### config.mk
export PLATFORM = ihp-sg13g2
export DESIGN_NAME = frame_playback_flat
export DESIGN_NICKNAME = d
export VERILOG_FILES = /design/src/rtl/frame_playback_if.sv /design/src/rtl/frame_playback.sv /design/src/flat_wrapper.sv
export SDC_FILE = /design/constraint.sdc
export NUM_CORES = 1
export LEC_CHECK = 0
export ABC_AREA = 1
export BUFFER_PORTS_ARGS = -buffer_cell sg13g2_buf_4
export CAP_MARGIN = 20
export CORE_MARGIN = 17
export CORE_UTILIZATION = 46
export CTS_CLUSTER_DIAMETER = 50
export DETAILED_ROUTE_END_ITERATION = 6
export PLACE_DENSITY = 0.74
export SLEW_MARGIN = 20
export SYNTH_ARGS = -nofsm -noshare
export SYNTH_HDL_FRONTEND = slang
export SYNTH_SLANG_ARGS = --single-unit
### constraint.sdc
create_clock -name iCLK -period 6 [get_ports iCLK]
set_input_delay 0.9 -clock iCLK [delete_from_list [all_inputs] [get_ports iCLK]]
set_output_delay 0.9 -clock iCLK [all_outputs]
set_load 0.01 [all_outputs]
### src/rtl/frame_playback_if.sv
// Signal bundle between frame_playback, the VGA timing source and the frame memory.
// Read request: oMemRE qualifies oMemAddr for exactly one cycle; memory never stalls
// and presents the word on iMemData exactly RD_LAT cycles later, no ready needed.
interface frame_playback_if;
  logic        iSwitch;
  logic        iReady;
  logic [12:0] iX;
  logic [12:0] iY;
  logic [19:0] oMemAddr;
  logic        oMemRE;
  logic [15:0] iMemData;
  logic [9:0]  oRed;
  logic [9:0]  oGreen;
  logic [9:0]  oBlue;
  logic        oActive;
  logic        oBusy;
  logic        oLed;
  logic [1:0]  oState;

  modport master (
    input  iSwitch, iReady, iX, iY, iMemData,
    output oMemAddr, oMemRE, oRed, oGreen, oBlue, oActive, oBusy, oLed, oState
  );

  modport slave (
    output iSwitch, iReady, iX, iY, iMemData,
    input  oMemAddr, oMemRE, oRed, oGreen, oBlue, oActive, oBusy, oLed, oState
  );
endinterface

### src/rtl/frame_playback.sv
// Replays a stored intensity frame onto live VGA timing: one memory read per
// active pixel, returned data shown as grey on all three colour channels.
module frame_playback #(
  parameter int H_START = 144,
  parameter int V_START = 35,
  parameter int H_RES   = 640,
  parameter int V_RES   = 480,
  parameter int RD_LAT  = 2   // legal 1..4
) (
  input  logic             iCLK,
  input  logic             iRST_N,
  frame_playback_if.master bus
);
  typedef enum logic [1:0] {IDLE = 2'd0, ARMED = 2'd1, PLAY = 2'd2} state_t;

  localparam logic [12:0] X_LO       = 13'(H_START);
  localparam logic [12:0] X_HI       = 13'(H_START + H_RES - 1);
  localparam logic [12:0] Y_LO       = 13'(V_START);
  localparam logic [12:0] Y_HI       = 13'(V_START + V_RES - 1);
  localparam logic [19:0] LINE_WORDS = 20'(H_RES);

  state_t            state;
  logic              fb;
  logic              run;
  logic              in_win;
  logic              hit;
  logic [12:0]       x_off;
  logic [12:0]       y_off;
  logic [19:0]       addr;
  logic [RD_LAT-1:0] vpipe;
  logic              unused_hi;

  assign fb        = (bus.iX == 13'd0) && (bus.iY == 13'd0);
  assign run       = bus.iSwitch && bus.iReady;
  assign in_win    = (bus.iX >= X_LO) && (bus.iX <= X_HI) &&
                     (bus.iY >= Y_LO) && (bus.iY <= Y_HI);
  assign hit       = (state == PLAY) && in_win;
  assign x_off     = bus.iX - X_LO;
  assign y_off     = bus.iY - Y_LO;
  assign addr      = 20'(x_off) + LINE_WORDS * 20'(y_off);
  assign unused_hi = ^bus.iMemData[15:10];
  assign bus.oState = state;

  // Dropping the request while ARMED cancels even on the FB cycle; in PLAY the
  // request is only looked at on FB, so a started frame always completes.
  always_ff @(posedge iCLK or negedge iRST_N) begin
    if (!iRST_N) begin
      state    <= IDLE;
      bus.oBusy <= 1'b0;
      bus.oLed  <= 1'b0;
    end else begin
      case (state)
        IDLE: begin
          if (run) begin
            state     <= ARMED;
            bus.oBusy <= 1'b1;
          end
        end
        ARMED: begin
          if (!run) begin
            state     <= IDLE;
            bus.oBusy <= 1'b0;
          end else if (fb) begin
            state    <= PLAY;
            bus.oLed <= 1'b1;
          end
        end
        PLAY: begin
          if (fb && !run) begin
            state     <= IDLE;
            bus.oBusy <= 1'b0;
            bus.oLed  <= 1'b0;
          end
        end
        default: begin
          state     <= IDLE;
          bus.oBusy <= 1'b0;
          bus.oLed  <= 1'b0;
        end
      endcase
    end
  end

  // Read issue, valid alignment with the memory latency, and the colour register.
  always_ff @(posedge iCLK or negedge iRST_N) begin
    if (!iRST_N) begin
      bus.oMemAddr <= 20'd0;
      bus.oMemRE   <= 1'b0;
      vpipe        <= '0;
      bus.oRed     <= 10'd0;
      bus.oGreen   <= 10'd0;
      bus.oBlue    <= 10'd0;
      bus.oActive  <= 1'b0;
    end else begin
      bus.oMemRE <= hit;
      if (hit) begin
        bus.oMemAddr <= addr;
      end
      vpipe[0] <= bus.oMemRE;
      for (int i = 1; i < RD_LAT; i++) begin
        vpipe[i] <= vpipe[i-1];
      end
      if (vpipe[RD_LAT-1]) begin
        bus.oRed    <= bus.iMemData[9:0];
        bus.oGreen  <= bus.iMemData[9:0];
        bus.oBlue   <= bus.iMemData[9:0];
        bus.oActive <= 1'b1;
      end else begin
        bus.oRed    <= 10'd0;
        bus.oGreen  <= 10'd0;
        bus.oBlue   <= 10'd0;
        bus.oActive <= 1'b0;
      end
    end
  end
endmodule

### src/flat_wrapper.sv
// flat-port wrapper written by rule: the top's interface ports become plain ports
module frame_playback_flat 
#(
  parameter int H_START = 144,
  parameter int V_START = 35,
  parameter int H_RES   = 640,
  parameter int V_RES   = 480,
  parameter int RD_LAT  = 2                
)
  (iCLK, iRST_N, bus_iSwitch, bus_iReady, bus_iX, bus_iY, bus_iMemData, bus_oMemAddr, bus_oMemRE, bus_oRed, bus_oGreen, bus_oBlue, bus_oActive, bus_oBusy, bus_oLed, bus_oState);
  frame_playback_if bus_i ();
  input  logic iCLK;
  input  logic iRST_N;
  input wire logic [$bits(bus_i.iSwitch)-1:0] bus_iSwitch;
  input wire logic [$bits(bus_i.iReady)-1:0] bus_iReady;
  input wire logic [$bits(bus_i.iX)-1:0] bus_iX;
  input wire logic [$bits(bus_i.iY)-1:0] bus_iY;
  input wire logic [$bits(bus_i.iMemData)-1:0] bus_iMemData;
  output wire logic [$bits(bus_i.oMemAddr)-1:0] bus_oMemAddr;
  output wire logic [$bits(bus_i.oMemRE)-1:0] bus_oMemRE;
  output wire logic [$bits(bus_i.oRed)-1:0] bus_oRed;
  output wire logic [$bits(bus_i.oGreen)-1:0] bus_oGreen;
  output wire logic [$bits(bus_i.oBlue)-1:0] bus_oBlue;
  output wire logic [$bits(bus_i.oActive)-1:0] bus_oActive;
  output wire logic [$bits(bus_i.oBusy)-1:0] bus_oBusy;
  output wire logic [$bits(bus_i.oLed)-1:0] bus_oLed;
  output wire logic [$bits(bus_i.oState)-1:0] bus_oState;
  assign bus_i.iSwitch = bus_iSwitch;
  assign bus_i.iReady = bus_iReady;
  assign bus_i.iX = bus_iX;
  assign bus_i.iY = bus_iY;
  assign bus_i.iMemData = bus_iMemData;
  assign bus_oMemAddr = bus_i.oMemAddr;
  assign bus_oMemRE = bus_i.oMemRE;
  assign bus_oRed = bus_i.oRed;
  assign bus_oGreen = bus_i.oGreen;
  assign bus_oBlue = bus_i.oBlue;
  assign bus_oActive = bus_i.oActive;
  assign bus_oBusy = bus_i.oBusy;
  assign bus_oLed = bus_i.oLed;
  assign bus_oState = bus_i.oState;
  frame_playback #(.H_START(H_START), .V_START(V_START), .H_RES(H_RES), .V_RES(V_RES), .RD_LAT(RD_LAT)) u_core (.iCLK(iCLK), .iRST_N(iRST_N), .bus(bus_i));
endmodule
==> results.py, run 1 <==
metrics = {
    "run_status": {
        "status": "finished, final reports clean",
    },
    "worst_setup_path": {
        "critical-path-top-delay-family": "simple AND/OR/NAND/NOR gates",
        "cp.arrival_ps": 2670,
        "cp-end-kind": "register",
        "slowest_stage": "nand2_1",
        "crit_fanout": 5,
        "critPathLaunchType": "input port",
        "worstPathCellList": "buf_4, inv_1, nand3_1, xor2_1, nand2_1, nand2_1, nand2_1, nand2_1, nand2_1, nand2_2, nand2_1, nand2_2, xor2_1, nand3_1, nor2b_2, nand3_1, nand2_1, nand3_1, nand2_1",
        "cpMostUsedCell": "nand2_1",
        "critPathKind": "in2reg",
        "worst-path-buf-inv": 2,
        "required_ps": 6100,
        "critPathMaxStageDelay_ps": 170,
    },
    "clock_network": {
        "post-cts-setup-buffer-count": 0,
        "clk_transition_reported_paths_ps": 40,
        "root_buffer": "buf_4",
        "insertion_delay_ps": 220,
        "clock_path_buffers": 2,
        "cts_tree": "done",
        "cts.sinks": 38,
        "hold_buffers": 0,
        "htree_levels": 3,
        "numCtsBuffers": 9,
        "cts_resized": 0,
    },
    "layout": {
        "final_nets": 507,
        "area_growth_syn_to_layout_pct": 28.53,
        "n_antenna_cell": 0,
        "layout_commonest_cell": "buf_4",
        "stdcell_count": 461,
        "drive_gt1_share_pct": 24.51,
        "layout_common_cells": "104 x buf_4, 101 x nand2_1, 46 x inv_1",
    },
    "logic_synthesis": {
        "synth_top_area_share_pct": 39.13,
        "syn-num-nets": 416,
        "yosys-top-cells-area": "dfrbpq_1 39%, nand2_1 15%, xnor2_1 6.1%",
        "synth_seq_area_share_pct": 39.13,
        "synth_cells": 370,
        "synth-seq-cells": 38,
        "yosysUniqueCellTypes": 27,
        "yosys.area.top_type": "dfrbpq_1",
        "yosys_warnings": 1,
        "syn_area_um2": 4757,
        "synth_area_per_cell_um2": 12.86,
    },
    "global_route": {
        "grt_remaining_overflow": 0,
        "grt_pass1_wl_um": 14930,
        "antenna_found_initial": 0,
        "grt_pass1_vias": 2520,
        "grt_max_degree": 9,
        "track_usage_pct": 7.205,
    },
    "pwr": {
        "p_leak_uw": 0.2770,
        "power.density_nw_per_um2": 93.41,
        "power_uw": 571.2,
        "vdd_drop_max_mv": 0.8780,
    },
    "sta": {
        "setup-violations-final": 0,
        "tightest_slew_ps": 642.6,
        "fin_crit_ps": 2570,
        "drv_fanout": 0,
        "final-max-slew-violation-count": 0,
        "skew_ps": 3.024,
        "finalHoldViolations": 0,
        "rsz0062_at_grt": "false",
        "fmax_mhz": 389.2,
        "slew_headroom_pct": 74.37,
        "period_share_pct": 42.83,
        "setup_tns_ps": 0,
    },
    "detailed_routing": {
        "drt_pass1_iterations": 4,
        "via_per_inst": 5.154,
        "metal2_length_um": 4791,
        "ant_nets": 0,
        "wl_um": 9324,
        "wl_metal3_um": 4448,
        "wl_metal4_um": 85,
        "drc": 0,
        "drt_iter0_markers": 99,
        "wl_per_cell_um": 20.23,
        "vias": 2376,
    },
    "die": {
        "num_rows": 26,
        "ios": 102,
        "coreArea_um2": 9954,
        "nWellTaps": 0,
        "die_w_um": 135.7,
        "floorplan.initialDensity_pct": 47.79,
        "die-area_um2": 18410,
        "die_y_um": 135.7,
    },
    "worst_hold_path": {
        "worst_hold_path_type": "reg2reg",
    },
    "flow_run": {
        "cap_violations": 0,
    },
    "place": {
        "dp_cells": 450,
        "port_buffers": 95,
        "gp_congestion": 0.5011,
        "dp_hpwl_um": 8111,
    },
}
## synth_stat cells, drive strengths merged
cell type  number
or2             1
nor2b           6
nand3b          2
a21oi          14
nand2b         13
mux2            4
nand2         106
nor2           25
o21ai          19
nor4            6
xnor2          20
and3            1
buf            24
nand3          28
inv            44
nor3            3
a22oi           1
xor2           10
dfrbpq         38
nand4           3
a21o            2
## path summary, 6_finish.rpt
kind,startpoint,endpoint,slack (ps),cells after the start
min in group asynchronous,iRST_N,u_core.bus.oMemAddr[7],890,1
setup reg to reg,u_core.bus.oState[0],u_core.bus.oMemAddr[5],4450,9
hold / removal,u_core.vpipe[0],u_core.vpipe[1],200,0
max in group asynchronous,iRST_N,u_core.bus.oRed[1],4200,5
hold reg to reg,u_core.vpipe[0],u_core.vpipe[1],200,0
setup / recovery,bus_iY[4],u_core.bus.oMemAddr[18],3430,19
## area by class of cell
cell class	instances	area, µm²
clock buffer	9	130.6
multi-input combinational	264	2428
timing repair buffer	104	1444
inverter	44	239.5
clock inverter	2	10.89
fill	561	3839
sequential	38	1862
## report_power, final
| group | total [µW] | internal [µW] | switching, µW |
|---|---|---|---|
| clock network | 109 | 55.8 | 53.3 |
| registers | 344 | 343 | 0.903 |
| logic | 118 | 54.4 | 63.1 |
## flip-flops by register name, summed over array words and instances, names as in the netlist
signal,flops
u_core.bus.oActive,1
u_core.bus.oBusy,1
u_core.bus.oLed,1
u_core.bus.oMemAddr,20
u_core.bus.oMemRE,1
u_core.bus.oRed,10
u_core.bus.oState,2
u_core.vpipe,2
## routing by layer
metal | vias up | track usage [%] | part of all wire (%)
Metal5 | - | 0 | 0
Metal4 | 0 | 0 | 0.91
Metal3 | 22 | 12.28 | 48
Metal2 | 992 | 17.05 | 51
Metal1 | 1362 | - | -
## logic make-up after synthesis
| kind of cell | Yosys count | synth area share [%] |
|---|---|---|
| xor+xnor | 30 | 9.153 |
| flops | 38 | 39.13 |
| mux | 4 | 1.526 |
| compound gates | 36 | 7.055 |
| simple gates | 194 | 33.30 |
| buf+inv | 68 | 9.840 |
## stage by stage
step / worst slack (ps) / util [%] / area, µm² / hold slack, ps
final: 3431 / 61.43 / 6115 / 199.9
after global routing: 3131 / 61.43 / 6115 / 202.7
after CTS: 3427 / 61.43 / 6115 / 201.7
after detailed placement: 3192 / 60.01 / 5973 / 189.6
after global placement: 3231 / 60.01 / 5973 / 187.6
after floorplan: 3472 / - / 4757 / 183.6
(Power assumes the default switching activity.)
==> run 2: changes to the inputs <==
--- a/config.mk
+++ b/config.mk
@@ -12,7 +12,7 @@
 export CORE_UTILIZATION = 46
 export CTS_CLUSTER_DIAMETER = 50
 export DETAILED_ROUTE_END_ITERATION = 6
-export PLACE_DENSITY = 0.74
+export PLACE_DENSITY = 0.77
 export SLEW_MARGIN = 20
 export SYNTH_ARGS = -nofsm -noshare
 export SYNTH_HDL_FRONTEND = slang
==> constraint.sdc (replaced) <==
create_clock -name iCLK -period 2.17 [get_ports iCLK]
set_input_delay 0.3255 -clock iCLK [delete_from_list [all_inputs] [get_ports iCLK]]
set_output_delay 0.3255 -clock iCLK [all_outputs]
set_load 0.01 [all_outputs]
==> run 2 against run 1 <==
Compared with the run above:
- register-to-register slack lost 3700 ps
- total power rose to 2.8 times the previous value
- sequential share of layout area is 0.98 points lower
- global-route usage up 0.13 points
- routed wire length grew 6.1%
==> results.py, run 2 (synthesized netlist as in run 1, its figures left out) <==
metrics = {
    "run_status": {
        "status": "finished, final reports clean",
    },
    "worst_setup_path": {
        "cp-end-kind": "register",
        "cpMostUsedCell": "buf_1",
        "slowest_stage": "nor2_1",
        "critPathMaxStageDelay_ps": 130,
        "critPathLaunchType": "input port",
        "worstPathCellList": "buf_4, nor2_1, nand2_1, nand2_1, nand2_1, nor2_1, a21oi_2, o21ai_1, buf_1, buf_1, buf_1, buf_1, buf_1, buf_1, buf_1, buf_1, buf_1, buf_1, buf_1, buf_1, xnor2_1, o21ai_1",
        "critPathKind": "in2reg",
        "required_ps": 2270,
        "cp.arrival_ps": 2110,
        "crit_fanout": 3,
    },
    "global_route": {
        "grt_pass1_wl_um": 15160,
        "grt_remaining_overflow": 0,
        "grt_pass1_vias": 2522,
        "track_usage_pct": 7.334,
        "grt_max_degree": 9,
        "antenna_found_initial": 0,
    },
    "die": {
        "die-area_um2": 18410,
        "coreArea_um2": 9954,
        "die_w_um": 135.7,
        "die_y_um": 135.7,
        "num_rows": 26,
        "ios": 102,
        "floorplan.initialDensity_pct": 47.79,
        "nWellTaps": 0,
    },
    "layout": {
        "register_area_um2": 1862,
        "multiInputGateArea_um2": 2442,
        "final_nets": 533,
        "top_register": "u_core.bus.oMemAddr",
        "area_growth_syn_to_layout_pct": 32.80,
        "stdcell_count": 487,
        "layout_common_cells": "104 x buf_4, 100 x nand2_1, 46 x inv_1",
        "reg_top3": "u_core.bus.oMemAddr (20), u_core.bus.oRed (10)",
        "layout_commonest_cell": "buf_4",
        "n_antenna_cell": 0,
        "nFillCells": 529,
        "largest_reg_flops": 20,
        "drive_gt1_share_pct": 23.82,
    },
    "place": {
        "place_ws_ps": 17.15,
        "dp_hpwl_um": 8432,
        "port_buffers": 95,
        "dp_cells": 463,
        "gp_congestion": 0.5039,
    },
    "clock_network": {
        "numCtsBuffers": 9,
        "clock_path_buffers": 2,
        "clk_transition_reported_paths_ps": 40,
        "cts_tree": "done",
        "root_buffer": "buf_4",
        "cts.sinks": 38,
        "htree_levels": 3,
        "insertion_delay_ps": 220,
    },
    "pwr": {
        "p_leak_uw": 0.2714,
        "power.density_nw_per_um2": 255.9,
        "intPower_uw": 1277,
        "switching_power_uw": 339.6,
        "p_sw_share_pct": 21.00,
        "power_uw": 1617,
        "p_seq_share_pct": 58.9,
        "p_clk_share_pct": 18.7,
        "combPwrFrac_pct": 22.4,
        "vdd_drop_max_mv": 1.686,
    },
    "detailed_routing": {
        "vias": 2554,
        "drt_iter0_markers": 143,
        "drt_pass1_iterations": 4,
        "drc": 0,
        "wl_um": 9891,
        "wl_per_cell_um": 20.31,
        "via_per_inst": 5.244,
        "ant_nets": 0,
    },
    "sta": {
        "tightest_slew_ps": 529.2,
        "fmax_mhz": 496.8,
        "setup_tns_ps": 0,
        "setup_ws_ps": 157.3,
        "drv_fanout": 0,
        "setup-violations-final": 0,
        "finalHoldViolations": 0,
        "skew_ps": 1.973,
        "fin_crit_ps": 2013,
        "slew_headroom_pct": 78.90,
        "period_share_pct": 92.75,
        "final-max-slew-violation-count": 0,
    },
    "flow_run": {
        "cap_violations": 0,
    },
    "worst_hold_path": {
        "worst_hold_path_type": "reg2reg",
    },
}
[run 2: cell count changes in the layout (fill, tap and decap cells not counted), sizes merged]
cell and change:
buf +26
[run 2: power by group through the flow]
stage,combinational (µW),sequential [µW],clock (µW)
after floorplan,232,964,0
after global placement,332,963,0
after detailed placement,342,963,0
after CTS,342,952,311
after global routing,407,951,341
final,362,952,303
[run 2: final timing paths]
path	start	to	slack, ps	cells past startpoint
worst max-delay path	bus_iX[5]	u_core.bus.oMemAddr[10]	160	22
worst min-delay path	u_core.vpipe[0]	u_core.vpipe[1]	210	0
worst max register to register	u_core.bus.oState[0]	u_core.bus.oMemAddr[15]	730	8
worst min register to register	u_core.vpipe[0]	u_core.vpipe[1]	210	0
max in group asynchronous	iRST_N	u_core.bus.oRed[6]	1390	3
min in group asynchronous	iRST_N	u_core.bus.oMemAddr[11]	300	1
[run 2: per-stage QoR]
step | hold WS, ps | utilization [%] | area [µm²]
floorplan | 183.6 | - | 4757
global placement | 186.4 | 60.96 | 6067
CTS | 211.4 | 62.38 | 6209
finish | 208.1 | 63.47 | 6318
global route | 214.8 | 63.47 | 6318
detailed placement | 196.9 | 60.96 | 6067
[run 2: worst max-delay path: cells and delay by family]
kind            cells  cell delay, ps
xor+xnor            1              60
buf+inv            13             900
compound gates      3             310
simple gates        5             510
[run 2: per-layer routing]
layer   wire, µm  vias to the layer above  global-route usage, %
Metal1         -                     1423                      -
Metal2      5055                     1101                  17.62
Metal3      4682                       30                  12.30
Metal4       154                        0                      0
Metal5         0                        -                      0
[run 2: what timing repair did]
item | in CTS | in global routing
setup buffers | 0 | 13
hold buffers | 0 | 0
setup endpoints to repair | 0 | 2
resized for setup | 0 | 3
[run 2: final cells by class]
class                           count  share of cell area [%]
Timing Repair Buffer              130                   25.85
Inverter                           44                   3.791
Sequential cell                    38                   29.47
Clock inverter                      2                  0.1723
Multi-Input combinational cell    264                   38.66
Clock buffer                        9                   2.068
==> run 3: changes to the inputs <==
--- a/config.mk
+++ b/config.mk
@@ -8,11 +8,13 @@
 export ABC_AREA = 1
 export BUFFER_PORTS_ARGS = -buffer_cell sg13g2_buf_4
 export CAP_MARGIN = 20
+export CELL_PAD_IN_SITES_DETAIL_PLACEMENT = 2
+export CELL_PAD_IN_SITES_GLOBAL_PLACEMENT = 2
 export CORE_MARGIN = 17
-export CORE_UTILIZATION = 46
+export CORE_UTILIZATION = 27
 export CTS_CLUSTER_DIAMETER = 50
 export DETAILED_ROUTE_END_ITERATION = 6
-export PLACE_DENSITY = 0.77
+export PLACE_DENSITY_LB_ADDON = 0.1
 export SLEW_MARGIN = 20
 export SYNTH_ARGS = -nofsm -noshare
 export SYNTH_HDL_FRONTEND = slang
==> run 3 against run 2 <==
Compared with the run above:
- clock skew grew 4.6 ps
- cell area grew 2.4%
- setup slack gained 140 ps
- sequential share of layout area shrank 0.69 points
- via count grew 3.7%
- hold slack lost 7.1 ps
- largest cell class unchanged
- highest routed layer is now Metal5
==> results.py, run 3 (synthesized netlist as in run 1, its figures left out) <==
metrics = {
    "die": {
        "die_y_um": 166.7,
        "num_rows": 34,
        "coreArea_um2": 16960,
        "die_w_um": 166.7,
        "ios": 102,
        "die-area_um2": 27800,
        "nWellTaps": 0,
        "floorplan.initialDensity_pct": 28.04,
    },
    "global_route": {
        "antenna_found_initial": 0,
        "grt_pass1_wl_um": 19070,
        "grt_max_degree": 9,
        "grt_pass1_vias": 2989,
        "track_usage_pct": 5.972,
        "grt_remaining_overflow": 0,
    },
    "detailed_routing": {
        "drt_pass1_iterations": 4,
        "via_per_inst": 5.194,
        "drc": 0,
        "wl_per_cell_um": 23.34,
        "vias": 2649,
        "wl_um": 11900,
        "drt_iter0_markers": 71,
        "ant_nets": 0,
    },
    "worst_setup_path": {
        "crit_fanout": 5,
        "critPathLaunchType": "input port",
        "r2r_start": "u_core.bus.oState[0]",
        "required_ps": 2290,
        "rr_worst_depth": 9,
        "startpoint": "bus_iY[0]",
        "critPathKind": "in2reg",
        "cp.arrival_ps": 1990,
        "cp-end-kind": "register",
    },
    "layout": {
        "layout_commonest_cell": "buf_4",
        "nFillCells": 1243,
        "drive_gt1_share_pct": 22.16,
        "n_antenna_cell": 0,
        "layout_common_cells": "104 x buf_4, 101 x nand2_1, 58 x buf_1",
        "final_nets": 556,
        "reg_top3": "u_core.bus.oMemAddr (20), u_core.bus.oRed (10)",
        "register_area_um2": 1862,
        "multiInputGateArea_um2": 2428,
        "area_growth_syn_to_layout_pct": 36.00,
        "largest_reg_flops": 20,
        "stdcell_count": 510,
        "top_register": "u_core.bus.oMemAddr",
        "post-route-util_pct": 38.14,
    },
    "worst_hold_path": {
        "min-delay-start": "u_core.vpipe[0]",
        "worst_hold_path_type": "reg2reg",
        "min_path_cells": 0,
    },
    "clock_network": {
        "root_buffer": "buf_4",
        "cts.sinks": 38,
        "cts_tree": "done",
        "hold_buffers": 0,
        "numCtsBuffers": 9,
        "post-cts-setup-buffer-count": 0,
        "insertion_delay_ps": 230,
        "htree_levels": 3,
        "clock_path_buffers": 2,
        "clk_transition_reported_paths_ps": 40,
        "cts_resized": 0,
    },
    "pwr": {
        "switching_power_uw": 361.3,
        "p_seq_share_pct": 57.7,
        "p_clk_share_pct": 19.1,
        "vdd_drop_max_mv": 2.823,
        "combPwrFrac_pct": 23.3,
        "p_sw_share_pct": 21.90,
        "power.density_nw_per_um2": 255.0,
        "intPower_uw": 1288,
        "p_leak_uw": 0.6721,
    },
    "flow_run": {
        "cap_violations": 0,
    },
    "sta": {
        "final-max-slew-violation-count": 0,
        "drv_fanout": 0,
        "rsz0062_at_grt": "false",
        "fmax_mhz": 535.1,
        "skew_ps": 6.593,
        "fin_crit_ps": 1869,
        "setup_tns_ps": 0,
        "worst_hold_slack_ps": 201.0,
        "finalHoldViolations": 0,
        "setup-violations-final": 0,
        "slew_headroom_pct": 80.16,
        "tightest_slew_ps": 497.4,
        "setup_ws_ps": 301.2,
        "period_share_pct": 86.12,
    },
    "place": {
        "port_buffers": 95,
        "gp_congestion": 0.5481,
        "dp_hpwl_um": 10450,
        "dp_cells": 499,
        "place_ws_ps": 12.97,
    },
    "run_status": {
        "status": "finished, final reports clean",
    },
}
-- run 3: changes by cell type in the layout (fill, tap and decap cells not counted), sizes merged --
cell / change
buf: +23
-- run 3: routing by layer --
| layer | up-vias | track usage [%] | part of all wire [%] | routed length, µm |
|---|---|---|---|---|
| Metal5 | - | 0 | 0.12 | 14 |
| Metal4 | 2 | 0 | 0.12 | 14 |
| Metal3 | 6 | 9.341 | 45 | 5400 |
| Metal2 | 1174 | 15.26 | 54 | 6473 |
| Metal1 | 1467 | - | - | - |
-- run 3: final cells by class --
cell class / instances / area share [%]
Multi-Input combinational cell: 264 / 37.52
Clock buffer: 9 / 2.019
Clock inverter: 2 / 0.1683
Sequential cell: 38 / 28.77
Timing Repair Buffer: 153 / 27.82
Inverter: 44 / 3.702
-- run 3: per-stage QoR --
| stage | total power (µW) | area [µm²] |
|---|---|---|
| after floorplan | 1195 | 4757 |
| final | 1650 | 6470 |
| after CTS | 1669 | 6470 |
| after global routing | 1741 | 6470 |
| after global placement | 1342 | 6329 |
| after detailed placement | 1353 | 6329 |
-- run 3: final timing paths --
path | endpoint | slack (ps)
max | u_core.bus.oMemAddr[18] | 300
min | u_core.vpipe[1] | 200
max reg2reg | u_core.bus.oMemAddr[5] | 700
min reg2reg | u_core.vpipe[1] | 200
max in group asynchronous | u_core.bus.oMemAddr[9] | 1550
min in group asynchronous | u_core.vpipe[1] | 300
-- run 3: power by group through the flow --
| stage | clock (µW) | sequential (µW) | combinational (µW) |
|---|---|---|---|
| final | 315 | 951 | 384 |
| after detailed placement | 0 | 963 | 390 |
| after global routing | 353 | 950 | 438 |
| after CTS | 326 | 951 | 392 |
| after floorplan | 0 | 964 | 232 |
| after global placement | 0 | 963 | 380 |
-- run 3: critical path, stage by stage --
cell,delay (ps)
buf_4,80
nand2_2,70
nand2b_1,70
nand2_1,90
nand2_1,70
nand2b_2,80
buf_1,90
nand2_1,40
nand2_1,70
nand2_1,60
nand2b_1,60
nand2_1,50
nand2_1,60
nand2_1,60
nand2_1,50
nand2_1,60
nand2_1,50
nand2_1,50
nand3_1,100
nor2b_2,80
nand2_1,90
nor2_2,60
nand2_1,60
nand3_1,40
nand2_1,40
